### config.mk
export PLATFORM = asap7
export DESIGN_NAME = clint_timer_flat
export DESIGN_NICKNAME = d
export VERILOG_FILES = /design/src/rtl/riscV_unrn_pkg.sv /design/src/rtl/clint_timer_if.sv /design/src/rtl/clint_cmp_channel.sv /design/src/rtl/clint_timer.sv /design/src/flat_wrapper.sv
export SDC_FILE = /design/constraint.sdc
export NUM_CORES = 1
export LEC_CHECK = 0
export BUFFER_PORTS_ARGS = -buffer_cell BUFx2_ASAP7_75t_R
export CAP_MARGIN = 20
export CORE_UTILIZATION = 55
export CORNER = WC
export CTS_CLUSTER_DIAMETER = 15
export DETAILED_ROUTE_END_ITERATION = 7
export MAX_ROUTING_LAYER = M5
export PLACE_DENSITY = 0.79
export SLEW_MARGIN = 10
export SYNTH_ARGS = -nofsm -noshare
export SYNTH_HDL_FRONTEND = slang
export SYNTH_SLANG_ARGS = --single-unit
### constraint.sdc
# times in ps, capacitances in fF
create_clock -name clk -period 710 [get_ports clk]
set_input_delay 213 -clock clk [delete_from_list [all_inputs] [get_ports clk]]
set_output_delay 213 -clock clk [all_outputs]
set_load 0.5 [all_outputs]
### src/rtl/riscV_unrn_pkg.sv
// Shared definitions for the CLINT timer block.
// Holds the register byte offsets, the compare-channel window base/stride
// and the decoded register-select type used by the top-level decoder.
package riscV_unrn_pkg;

  localparam logic [6:0] CLINT_MTIME_LO = 7'h00;
  localparam logic [6:0] CLINT_MTIME_HI = 7'h04;
  localparam logic [6:0] CLINT_PRESCALE = 7'h08;
  localparam logic [6:0] CLINT_CTRL     = 7'h0C;
  localparam logic [6:0] CLINT_IE       = 7'h10;
  localparam logic [6:0] CLINT_IP       = 7'h14;

  // Compare channel k lives at CLINT_CMP_BASE + k*CLINT_CMP_STRIDE (LO),
  // with the HI word 4 bytes above.
  localparam logic [6:0]  CLINT_CMP_BASE   = 7'h20;
  localparam int unsigned CLINT_CMP_STRIDE = 8;

  typedef enum logic [3:0] {
    SEL_NONE,
    SEL_MTIME_LO,
    SEL_MTIME_HI,
    SEL_PRESCALE,
    SEL_CTRL,
    SEL_IE,
    SEL_IP,
    SEL_CMP_LO,
    SEL_CMP_HI
  } clint_sel_e;

endpackage

### src/rtl/clint_timer_if.sv
// Register-bus interface of the CLINT timer.
//   req_i   : access request, one per cycle
//   we_i    : 1 = write, 0 = read
//   addr_i  : byte offset into the register map
//   wdata_i : write data
//   rdata_o : read data, valid while ack_o is high
//   ack_o   : access complete, one cycle after req_i
//   err_o   : access error, asserted together with ack_o
interface clint_timer_if;
  logic        req_i;
  logic        we_i;
  logic [6:0]  addr_i;
  logic [31:0] wdata_i;
  logic [31:0] rdata_o;
  logic        ack_o;
  logic        err_o;

  modport master (
    output req_i, we_i, addr_i, wdata_i,
    input  rdata_o, ack_o, err_o
  );

  modport slave (
    input  req_i, we_i, addr_i, wdata_i,
    output rdata_o, ack_o, err_o
  );
endinterface

### src/rtl/clint_cmp_channel.sv
// One timer compare channel: the CMP register and its pending flag.
//   clk, rst  : clock, synchronous active-high reset
//   mtime_i   : current counter value
//   wr_lo_i   : write wdata_i into CMP[31:0]
//   wr_hi_i   : write wdata_i into CMP[CNT_W-1:32]
//   wdata_i   : bus write data
//   cmp_o     : current CMP value
//   ip_o      : registered pending flag (mtime >= CMP)
module clint_cmp_channel #(
  parameter int unsigned CNT_W = 64
) (
  input  logic             clk,
  input  logic             rst,
  input  logic [CNT_W-1:0] mtime_i,
  input  logic             wr_lo_i,
  input  logic             wr_hi_i,
  input  logic [31:0]      wdata_i,
  output logic [CNT_W-1:0] cmp_o,
  output logic             ip_o
);

  localparam int unsigned HI_W = CNT_W - 32;

  logic [CNT_W-1:0] cmp_q, cmp_d;
  logic             ip_q, ip_d;

  always_comb begin
    cmp_d = cmp_q;
    if (wr_lo_i) cmp_d = {cmp_q[CNT_W-1:32], wdata_i};
    if (wr_hi_i) cmp_d = {wdata_i[HI_W-1:0], cmp_q[31:0]};
    // A CMP write clears the flag and wins over a same-cycle match; the
    // new value is compared from the following cycle onward.
    ip_d = (wr_lo_i || wr_hi_i) ? 1'b0 : (mtime_i >= cmp_q);
  end

  always_ff @(posedge clk) begin
    if (rst) begin
      cmp_q <= '1;
      ip_q  <= 1'b0;
    end else begin
      cmp_q <= cmp_d;
      ip_q  <= ip_d;
    end
  end

  assign cmp_o = cmp_q;
  assign ip_o  = ip_q;

endmodule

### src/rtl/clint_timer.sv
// CLINT-style machine timer: prescaled mtime counter, NUM_CMP compare
// channels with pending/enable bits, and a single-cycle register bus.
//   clk, rst : clock, synchronous active-high reset
//   bus      : register bus (slave side), ack one cycle after each request
//   irq_o    : per-channel interrupt, IP & IE
//   mtime_o  : current counter value
module clint_timer
  import riscV_unrn_pkg::*;
#(
  parameter int unsigned NUM_CMP = 2,
  parameter int unsigned CNT_W   = 64,
  parameter int unsigned PRE_W   = 8
) (
  input  logic               clk,
  input  logic               rst,
  clint_timer_if.slave       bus,
  output logic [NUM_CMP-1:0] irq_o,
  output logic [CNT_W-1:0]   mtime_o
);

  localparam int unsigned HI_W = CNT_W - 32;

  logic [CNT_W-1:0]   mtime_q, mtime_d;
  logic [PRE_W-1:0]   pcnt_q, pcnt_d;
  logic [PRE_W-1:0]   prescale_q;
  logic               en_q;
  logic [NUM_CMP-1:0] ie_q;
  logic [HI_W-1:0]    shadow_q;
  logic               ack_q, err_q;
  logic [31:0]        rdata_q;

  clint_sel_e         sel;
  logic [6:0]         rel;
  logic [3:0]         ch_idx;
  logic               err_c, wr_c, rd_c;
  logic [31:0]        rdata_c;
  logic [CNT_W-1:0]   cmp_rd;
  logic [CNT_W-1:0]   cmp_val [NUM_CMP];
  logic [NUM_CMP-1:0] ip;

  // Address decode. Anything that does not resolve to a register is an error.
  always_comb begin
    sel    = SEL_NONE;
    rel    = '0;
    ch_idx = '0;
    if (bus.addr_i[1:0] == 2'b00) begin
      case (bus.addr_i)
        CLINT_MTIME_LO: sel = SEL_MTIME_LO;
        CLINT_MTIME_HI: sel = SEL_MTIME_HI;
        CLINT_PRESCALE: sel = SEL_PRESCALE;
        CLINT_CTRL:     sel = SEL_CTRL;
        CLINT_IE:       sel = SEL_IE;
        CLINT_IP:       sel = SEL_IP;
        default: begin
          if (bus.addr_i >= CLINT_CMP_BASE) begin
            rel    = bus.addr_i - CLINT_CMP_BASE;
            ch_idx = 4'(32'(rel) / CLINT_CMP_STRIDE);
            if (32'(ch_idx) < NUM_CMP)
              sel = ((32'(rel) % CLINT_CMP_STRIDE) == 32'd4) ? SEL_CMP_HI : SEL_CMP_LO;
          end
        end
      endcase
    end
    err_c = bus.req_i && ((sel == SEL_NONE) || (sel == SEL_IP && bus.we_i));
    wr_c  = bus.req_i && !err_c && bus.we_i;
    rd_c  = bus.req_i && !err_c && !bus.we_i;
  end

  // Read data mux
  always_comb begin
    cmp_rd = '0;
    for (int unsigned k = 0; k < NUM_CMP; k++)
      if (32'(ch_idx) == k) cmp_rd = cmp_val[k];
    rdata_c = '0;
    case (sel)
      SEL_MTIME_LO: rdata_c = mtime_q[31:0];
      SEL_MTIME_HI: rdata_c = 32'(shadow_q);
      SEL_PRESCALE: rdata_c = 32'(prescale_q);
      SEL_CTRL:     rdata_c = {31'b0, en_q};
      SEL_IE:       rdata_c = 32'(ie_q);
      SEL_IP:       rdata_c = 32'(ip);
      SEL_CMP_LO:   rdata_c = cmp_rd[31:0];
      SEL_CMP_HI:   rdata_c = 32'(cmp_rd[CNT_W-1:32]);
      default:      rdata_c = '0;
    endcase
  end

  // Prescaler and counter; a bus write to either mtime half overrides the
  // increment, keeps the other half as-is and restarts the prescaler.
  always_comb begin
    mtime_d = mtime_q;
    pcnt_d  = pcnt_q;
    if (en_q) begin
      if (pcnt_q == prescale_q) begin
        pcnt_d  = '0;
        mtime_d = mtime_q + CNT_W'(1);
      end else begin
        pcnt_d  = pcnt_q + PRE_W'(1);
      end
    end
    if (wr_c && sel == SEL_MTIME_LO) begin
      mtime_d = {mtime_q[CNT_W-1:32], bus.wdata_i};
      pcnt_d  = '0;
    end
    if (wr_c && sel == SEL_MTIME_HI) begin
      mtime_d = {bus.wdata_i[HI_W-1:0], mtime_q[31:0]};
      pcnt_d  = '0;
    end
  end

  always_ff @(posedge clk) begin
    if (rst) begin
      mtime_q    <= '0;
      pcnt_q     <= '0;
      prescale_q <= '0;
      en_q       <= 1'b1;
      ie_q       <= '0;
      shadow_q   <= '0;
      ack_q      <= 1'b0;
      err_q      <= 1'b0;
      rdata_q    <= '0;
    end else begin
      mtime_q <= mtime_d;
      pcnt_q  <= pcnt_d;
      if (wr_c && sel == SEL_PRESCALE) prescale_q <= bus.wdata_i[PRE_W-1:0];
      if (wr_c && sel == SEL_CTRL)     en_q       <= bus.wdata_i[0];
      if (wr_c && sel == SEL_IE)       ie_q       <= bus.wdata_i[NUM_CMP-1:0];
      // Capturing the upper half on an LO read makes LO-then-HI atomic.
      if (rd_c && sel == SEL_MTIME_LO) shadow_q   <= mtime_q[CNT_W-1:32];
      ack_q   <= bus.req_i;
      err_q   <= err_c;
      rdata_q <= rd_c ? rdata_c : '0;
    end
  end

  for (genvar k = 0; k < NUM_CMP; k++) begin : g_ch
    logic hit;
    assign hit = wr_c && (32'(ch_idx) == k);

    clint_cmp_channel #(.CNT_W(CNT_W)) u_ch (
      .clk     (clk),
      .rst     (rst),
      .mtime_i (mtime_q),
      .wr_lo_i (hit && sel == SEL_CMP_LO),
      .wr_hi_i (hit && sel == SEL_CMP_HI),
      .wdata_i (bus.wdata_i),
      .cmp_o   (cmp_val[k]),
      .ip_o    (ip[k])
    );
  end

  assign irq_o       = ip & ie_q;
  assign mtime_o     = mtime_q;
  assign bus.ack_o   = ack_q;
  assign bus.err_o   = err_q;
  assign bus.rdata_o = rdata_q;

endmodule
### src/flat_wrapper.sv
// flat-port wrapper written by rule: the top's interface ports become plain ports
module clint_timer_flat import riscV_unrn_pkg::*;
#(
  parameter int unsigned NUM_CMP = 2,
  parameter int unsigned CNT_W   = 64,
  parameter int unsigned PRE_W   = 8
)
  (clk, rst, irq_o, mtime_o, bus_req_i, bus_we_i, bus_addr_i, bus_wdata_i, bus_rdata_o, bus_ack_o, bus_err_o);
  clint_timer_if bus_i ();
  input  logic clk;
  input  logic rst;
  output logic [NUM_CMP-1:0] irq_o;
  output logic [CNT_W-1:0] mtime_o;
  input wire logic [$bits(bus_i.req_i)-1:0] bus_req_i;
  input wire logic [$bits(bus_i.we_i)-1:0] bus_we_i;
  input wire logic [$bits(bus_i.addr_i)-1:0] bus_addr_i;
  input wire logic [$bits(bus_i.wdata_i)-1:0] bus_wdata_i;
  output wire logic [$bits(bus_i.rdata_o)-1:0] bus_rdata_o;
  output wire logic [$bits(bus_i.ack_o)-1:0] bus_ack_o;
  output wire logic [$bits(bus_i.err_o)-1:0] bus_err_o;
  assign bus_i.req_i = bus_req_i;
  assign bus_i.we_i = bus_we_i;
  assign bus_i.addr_i = bus_addr_i;
  assign bus_i.wdata_i = bus_wdata_i;
  assign bus_rdata_o = bus_i.rdata_o;
  assign bus_ack_o = bus_i.ack_o;
  assign bus_err_o = bus_i.err_o;
  clint_timer #(.NUM_CMP(NUM_CMP), .CNT_W(CNT_W), .PRE_W(PRE_W)) u_core (.clk(clk), .rst(rst), .bus(bus_i), .irq_o(irq_o), .mtime_o(mtime_o));
endmodule
==> results.json, run 1 <==
{
  "outcome": "complete, no violations",
  "path_clk_slew_ps": 24,
  "synth_warnings": 1,
  "via_per_inst": 8.91,
  "setup_ws_ps": 33.7,
  "cts_tree": "built",
  "rr_worst_depth": 8,
  "synth_xor_area_share_pct": 4.92,
  "dr_total_vias": 19606,
  "drv_cap": 0,
  "die_x_um": 23.5,
  "first_global_vias": 17173,
  "hold_violations": 0,
  "final_layout_size_suffix_gt1_share_pct": 38.9,
  "insertion_delay_ps": 123,
  "totalWireLength_mm": 6.34,
  "path_class": "register to register",
  "coreArea_sq_um": 457,
  "critPathArrivalTime_ps": 786,
  "ios": 143,
  "tightest_slew_ps": 260,
  "cts_setup_buffers": 0,
  "period_share_pct": 95.3,
  "fin_crit_ps": 676,
  "synth_cells": 2050,
  "ys_types": 39,
  "place.gp.congestion": 0.650,
  "startpoint": "u_core.mtime_o[2]",
  "synth_compound_area_share_pct": 31.6,
  "ys_seq_area_share_pct": 31.9,
  "r2r-start": "u_core.mtime_o[2]",
  "crit_path_end_kind": "register",
  "ctsResizeCount": 0,
  "drv_slew": 0,
  "ys_seq_elements": 279,
  "dieArea_sq_um": 553,
  "rsz0062_at_grt": "no",
  "numCtsBuffers": 17,
  "synth_comb_area_leader": "compound AO/OA/AOI/OAI gates",
  "drt_iter0_markers": 568,
  "diodes": 0,
  "track_usage_pct": 17.2,
  "numPlacedInstances": 2171,
  "cts_sinks": 279,
  "overflow": 0,
  "dr.pass1.iters": 4,
  "utilization_pct": 57.8,
  "finClkSkew_ps": 11.9,
  "crit_path_max_fanout": 8,
  "ir_worst_vdd_v": 0.00211,
  "die_h_um": 23.5,
  "min_path_cells": 2,
  "cts.path.max_buffers": 3,
  "dp_worst_setup_slack_ps": -0.0422,
  "syn_nets": 2093,
  "power.density_nw_per_um2": 2650,
  "max_freq_ghz": 1.48,
  "syn_to_final_growth_pct": 3.84,
  "final_cell_count_no_fill": 2200,
  "yosys-top-cells-area": "DFFHQNx1 32%, AO21x1 7.9%, BUFx2 7.0%, NAND2x1 6.8%, OA211x2 5.3%",
  "yosysTopAreaCellShare_pct": 31.9,
  "postRouteAntennaNets": 0,
  "yosys_most_used_dff": "DFFHQNx1",
  "fin_nets": 2075,
  "cp-start-kind": "register",
  "p_total_uw": 700,
  "hold_buffers": 0,
  "yosys.area_share.simple_pct": 20.6,
  "yosysTopAreaCell": "DFFHQNx1",
  "grt_pass1_wl_mm": 9.54,
  "drc": 0,
  "syn_area_per_cell_sq_um": 0.124,
  "initial_core_util_pct": 55.7,
  "hp-class": "register to register",
  "grt_max_degree": 97,
  "io_buffer_count": 142,
  "cts-htree-levels": 1,
  "hold_start": "u_core.pcnt_q[3]",
  "cp.required_ps": 820,
  "synthArstFlopShare_pct": 0,
  "rows": 79,
  "power_leakage_nw": 3940,
  "cts_root_buf": "BUFx8",
  "slew-limit-headroom_pct": 18.7,
  "synth_area_sq_um": 255,
  "synthAdderAreaFrac_pct": 1.19,
  "wl_per_cell_um": 2.88,
  "dp_hpwl_mm": 4.58,
  "setup_viol": 0
}
[kinds of logic after synthesis]
group / after synthesis
AO/OA/AOI/OAI: 690
XOR/XNOR: 78
adder cells (fa/ha/maj): 23
buffers and inverters: 394
flip-flops: 279
AND/OR/NAND/NOR: 586
[critical path, cell delays in order, from the launching register on]
cell	delay, ps
DFFHQNx1	99
OR3x1	67
OR4x1	70
OR3x1	59
OR5x1	125
OR3x1	89
OR3x1	55
AO32x1	47
OA211x2	48
[metal layers]
layer,track usage (%),routed length [um]
M2,32.3,2290
M3,27.3,3140
M4,2.45,781
M5,1.84,135
M6,-,0
M7,-,0
[layout by cell type (no fill, tap or decap), types with 28 or more instances in the layout]
cell type	synthesis	layout
OA211x2	115	115
OR2x2	152	152
OA21x2	28	28
OA222x2	30	30
AND2x2	55	55
OAI21x1	57	57
AO32x1	35	35
OA22x2	54	54
OR3x1	48	48
XNOR2x2	60	60
NAND2x1	197	197
AND3x1	37	37
AO22x1	45	45
INVx1	140	138
NOR2x1	39	39
BUFx2	246	192
DFFHQNx1	279	279
AO21x1	231	230
[through the flow]
stage               setup TNS (ps)  hold WS, ps  cell area, sq um
global placement                 0          105               257
detailed placement         -0.0704          107               257
CTS                              0          107               264
floorplan                        0          102               255
finish                           0          108               264
global route                     0          115               264
[cell usage after synthesis, types with 5 or more instances]
cell and n:
BUFx3 5, OR4x1 24, OA22x2 54, INVx1 140
AOI22x1 16, AO22x1 45, XNOR2x2 60, OAI21x1 57
AND4x1 11, OR2x2 152, OA21x2 28, OR3x1 48
AO21x1 231, AOI211x1 7, OAI22x1 23, DFFHQNx1 279
AO222x2 6, XOR2x2 17, BUFx2 246, NAND2x1 197
AND5x1 7, AND3x1 37, AND2x2 55, MAJx2 23
AO221x1 23, OA222x2 30, OR5x1 14, AO32x1 35
NOR2x1 39, OA211x2 115, AOI21x1 15
[where the power goes]
group	total [mW]	switching, mW	internal [mW]
Sequential	0.370	0.00135	0.368
Combinational	0.0398	0.0225	0.0143
Clock	0.290	0.130	0.159
[layout make-up]
cell class                 instances  area, sq um
inverter                         140         6.17
clock inverter                     3        0.219
clock buffer                      26         6.84
timing repair buffer             217         16.8
multi-input combinational       1377          148
fill                            2316          193
sequential                       279         81.4
tap                              158         4.61
[registers in the layout (all words and copies together) (netlist names)]
register	count
u_core.bus.rdata_o	32
u_core.ie_q	2
u_core.g_ch.u_ch.ip_o	2
u_core.bus.ack_o	1
u_core.bus.err_o	1
u_core.prescale_q	8
u_core.mtime_o	64
u_core.g_ch.u_ch.cmp_o	128
u_core.shadow_q	32
u_core.pcnt_q	8
u_core.en_q	1
[path summary, 6_finish.rpt]
| path | slack, ps | to |
|---|---|---|
| setup / recovery | 34 | u_core.mtime_o[63] |
| hold / removal | 108 | u_core.pcnt_q[3] |
| setup reg to reg | 34 | u_core.mtime_o[63] |
| hold reg to reg | 108 | u_core.pcnt_q[3] |
Power figures use the tool's default switching activity.
==> inputs of run 2 (changes only) <==
Settings changed: REMOVE_ABC_BUFFERS set to 1.
==> results.json, run 2 (synthesis gave the netlist of run 1 again) <==
{
  "mostFrequentLayoutCell": "DFFHQNx1",
  "fin_tns_setup_ps": 0,
  "numCtsBuffers": 18,
  "initial_core_util_pct": 55.7,
  "ir_worst_vdd_v": 0.00246,
  "dr.pass1.iters": 6,
  "critPathArrivalTime_ps": 788,
  "first_global_vias": 16960,
  "rows": 79,
  "largest_reg_flops": 128,
  "ios": 143,
  "hold_buffers": 0,
  "drc": 0,
  "path_clk_slew_ps": 24,
  "power_leakage_nw": 3980,
  "drt_iter0_markers": 625,
  "overflow": 0,
  "cts_sinks": 279,
  "diodes": 0,
  "die_x_um": 23.5,
  "cts_root_buf": "BUFx8",
  "fin_nets": 2092,
  "ctsResizeCount": 0,
  "die_h_um": 23.5,
  "place.gp.congestion": 0.668,
  "reg2reg_slack_ps": 35,
  "postRouteAntennaNets": 0,
  "totalWireLength_mm": 6.19,
  "wl_per_cell_um": 2.79,
  "drv_cap": 0,
  "hold_violations": 0,
  "cp.required_ps": 823,
  "grt_pass1_wl_mm": 9.35,
  "tightest_slew_ps": 219,
  "via_per_inst": 8.73,
  "max_freq_ghz": 1.48,
  "track_usage_pct": 16.8,
  "hold_path_end": "u_core.pcnt_q[6]",
  "dp_hpwl_mm": 4.56,
  "final_layout_size_suffix_gt1_share_pct": 39.4,
  "fin_crit_ps": 675,
  "rsz0062_at_grt": "no",
  "power.density_nw_per_um2": 2610,
  "io_buffer_count": 142,
  "finClkSkew_ps": 11.9,
  "insertion_delay_ps": 127,
  "drv_slew": 0,
  "cts_setup_buffers": 0,
  "grt_max_degree": 65,
  "hold_start": "u_core.pcnt_q[6]",
  "crit_path_end_kind": "register",
  "cts-htree-levels": 1,
  "outcome": "complete, no violations",
  "path_class": "register to register",
  "slew-limit-headroom_pct": 31.7,
  "setup_viol": 0,
  "syn_to_final_growth_pct": 4.49,
  "dr_total_vias": 19367,
  "crit_path_max_fanout": 6,
  "cp-start-kind": "register",
  "dieArea_sq_um": 553,
  "mostFrequentLayoutCells": "279 x DFFHQNx1, 230 x AO21x1, 197 x NAND2x1, 197 x BUFx2, 152 x OR2x2",
  "cts.path.max_buffers": 3,
  "period_share_pct": 95.0,
  "coreArea_sq_um": 457,
  "hp-class": "register to register",
  "p_total_uw": 695,
  "nFillCells": 2312,
  "rr_worst_depth": 8,
  "min_path_cells": 2,
  "worstReg2RegEnd": "u_core.mtime_o[63]",
  "r2r-start": "u_core.mtime_o[2]",
  "cts_tree": "built"
}
## run 2: worst max-delay path by stage
stage | start | cells past startpoint | end
finish | u_core.mtime_o[2] | 8 | u_core.mtime_o[63]
global route | u_core.mtime_o[2] | 8 | u_core.mtime_o[63]
CTS | u_core.mtime_o[2] | 8 | u_core.mtime_o[63]
detailed placement | bus_addr_i[5] | 9 | u_core.g_ch[1].u_ch.cmp_o[47]
global placement | bus_addr_i[3] | 9 | u_core.g_ch[1].u_ch.cmp_o[45]
floorplan | bus_addr_i[0] | 6 | u_core.g_ch[1].u_ch.cmp_o[32]
## run 2: stage by stage
step / setup WS [ps] / instances / utilization [%] / hold WS (ps) / area (sq um)
floorplan: -485 / 1796 / - / 102 / 236
global placement: 20.3 / 2187 / 56.6 / 105 / 259
detailed placement: 14.4 / 2187 / 56.6 / 106 / 259
CTS: 46.0 / 2218 / 58.2 / 108 / 266
global route: 26.0 / 2218 / 58.2 / 111 / 266
finish: 35.4 / 2218 / 58.2 / 108 / 266
## run 2: where the power goes
part           total (mW)  internal, mW  switching, mW
clock               0.285         0.149          0.136
combinational      0.0400        0.0145         0.0224
sequential          0.370         0.368        0.00125
## run 2: critical path: stages, from the launching register on
cell and delay (ps):
DFFHQNx1 83, OR3x1 61, OR4x1 86, OR3x1 81, OR5x1 110, OR3x1 83
OR3x1 54, AO32x1 47, OA211x2 48
## run 2: final cells by class
cell class	count	area, sq um	share of cell area, %
Multi-Input combinational cell	1377	148	55.8
Sequential cell	279	81.4	30.6
Timing Repair Buffer	233	18.3	6.89
Clock buffer	26	6.43	2.42
Tap cell	158	4.61	1.73
Clock inverter	5	0.714	0.269
Inverter	140	6.17	2.32
## run 2: per-layer routing
| layer | track usage [%] | vias to the layer above | wire length (um) |
|---|---|---|---|
| M3 | 28.0 | 1385 | 3180 |
| M2 | 30.2 | 10660 | 2190 |
| M7 | - | - | 0 |
| M5 | 1.81 | 0 | 137 |
| M4 | 2.39 | 135 | 689 |
| M6 | - | 0 | 0 |
| M1 | - | 7187 | - |
==> inputs of run 3 (changes only) <==
Settings changed: BUFFER_PORTS_ARGS -buffer_cell BUFx2_ASAP7_75t_R to not set, CORE_UTILIZATION 55 to 58, DONT_BUFFER_PORTS set to 1.
==> results.json, run 3 (synthesis gave the netlist of run 1 again) <==
{
  "outcome": "complete, no violations",
  "mostFrequentLayoutCells": "279 x DFFHQNx1, 230 x AO21x1, 197 x NAND2x1, 152 x OR2x2, 138 x INVx1",
  "dr.pass1.iters": 7,
  "final_layout_size_suffix_gt1_share_pct": 35.8,
  "slowest_delay_ps": 110,
  "grtUsagem4_pct": 3.60,
  "dp_hpwl_mm": 4.43,
  "cts_tree": "built",
  "min_path_cells": 1,
  "postRouteAntennaNets": 0,
  "max_freq_ghz": 1.49,
  "crit_chain": "OR3x1, OR4x1, OR3x1, OR5x1, OR3x1, OR3x1, AO32x1, OA211x2",
  "crit_path_max_fanout": 6,
  "grt_max_degree": 156,
  "overflow": 0,
  "grt_pass1_wl_mm": 9.28,
  "die_x_um": 23.0,
  "numCtsBuffers": 37,
  "path_clk_slew_ps": 23,
  "ctsResizeCount": 0,
  "critPathArrivalTime_ps": 805,
  "m3_usage_pct": 28.6,
  "cts-htree-levels": 2,
  "dp_worst_setup_slack_ps": 26.6,
  "tightest_slew_ps": 270,
  "dr_wl_m3_mm": 3.09,
  "cts_setup_buffers": 0,
  "path_class": "register to register",
  "cp.required_ps": 842,
  "io_buffer_count": 0,
  "dr_wl_m4_um": 776,
  "mostFrequentLayoutCell": "DFFHQNx1",
  "period_share_pct": 94.7,
  "path_common_cell": "OR3x1",
  "syn_to_final_growth_pct": 0.904,
  "path_buf_inv": 0,
  "cts_sinks": 279,
  "nFillCells": 2194,
  "dieArea_sq_um": 527,
  "rows": 77,
  "drt_iter0_markers": 537,
  "setup_ws_ps": 37.4,
  "power.density_nw_per_um2": 2840,
  "use_m2_pct": 30.8,
  "via_per_inst": 8.96,
  "cts.path.max_buffers": 3,
  "ios": 143,
  "hold_violations": 0,
  "cp_top_family": "simple AND/OR/NAND/NOR gates",
  "wl_m2_mm": 2.11,
  "drc": 0,
  "slew-limit-headroom_pct": 15.6,
  "place.gp.congestion": 0.655,
  "wl_per_cell_um": 2.94,
  "slowest_stage": "OR5x1",
  "dr_total_vias": 18814,
  "fin_tns_setup_ps": 0,
  "cp-start-kind": "register",
  "crit_path_end_kind": "register",
  "coreArea_sq_um": 434,
  "drv_slew": 0,
  "hp-class": "input pin to register",
  "top_usage_layer": "M2",
  "fin_nets": 1960,
  "cts_root_buf": "BUFx4",
  "track_usage_pct": 17.8,
  "ir_worst_vdd_v": 0.00154,
  "setup_viol": 0,
  "critical_path_depth": 8,
  "p_total_uw": 731,
  "diodes": 0,
  "power_leakage_nw": 3720,
  "insertion_delay_ps": 147,
  "drv_cap": 0,
  "hold_buffers": 0,
  "initial_core_util_pct": 58.6,
  "first_global_vias": 16682,
  "finClkSkew_ps": 10.9,
  "fin_crit_ps": 673,
  "largest_reg_flops": 128,
  "die_h_um": 23.0,
  "rr_worst_depth": 8,
  "rsz0062_at_grt": "no",
  "totalWireLength_mm": 6.18
}
-- run 3: routing by layer --
layer	vias to the layer above	part of all wire (%)
M1	6940	-
M2	10266	34
M3	1430	50
M4	178	13
M5	0	3.3
M6	0	0
M7	-	0
-- run 3: per-stage QoR --
stage | hold slack, ps | std cells | area (sq um) | utilization [%]
final | 73.8 | 2099 | 257 | 59.1
after global routing | 60.6 | 2099 | 257 | 59.1
after CTS | 69.2 | 2099 | 257 | 59.1
after detailed placement | 106 | 2032 | 247 | 56.9
after global placement | 106 | 2032 | 247 | 56.9
after floorplan | 102 | 1796 | 236 | -
-- run 3: final timing paths --
kind / startpoint / end / slack [ps]
max: u_core.mtime_o[2] / u_core.mtime_o[63] / 37
min reg2reg: u_core.pcnt_q[1] / u_core.pcnt_q[1] / 108
max reg2reg: u_core.mtime_o[2] / u_core.mtime_o[63] / 37
min: bus_req_i / u_core.bus.ack_o / 74
-- run 3: cell type report --
cell class	instances	area, sq um	area share, %
clock buffer	63	9.49	3.69
multi-input combinational	1377	148	57.8
tap	154	4.49	1.75
clock inverter	4	0.292	0.113
timing repair buffer	82	6.69	2.60
inverter	140	6.17	2.40
sequential	279	81.4	31.7
-- run 3: power breakdown --
| group | total (mW) | internal [mW] | switching, mW |
|---|---|---|---|
| clock network | 0.334 | 0.196 | 0.139 |
| registers | 0.370 | 0.368 | 0.00122 |
| logic | 0.0263 | 0.0108 | 0.0128 |
| total | 0.731 | 0.574 | 0.153 |
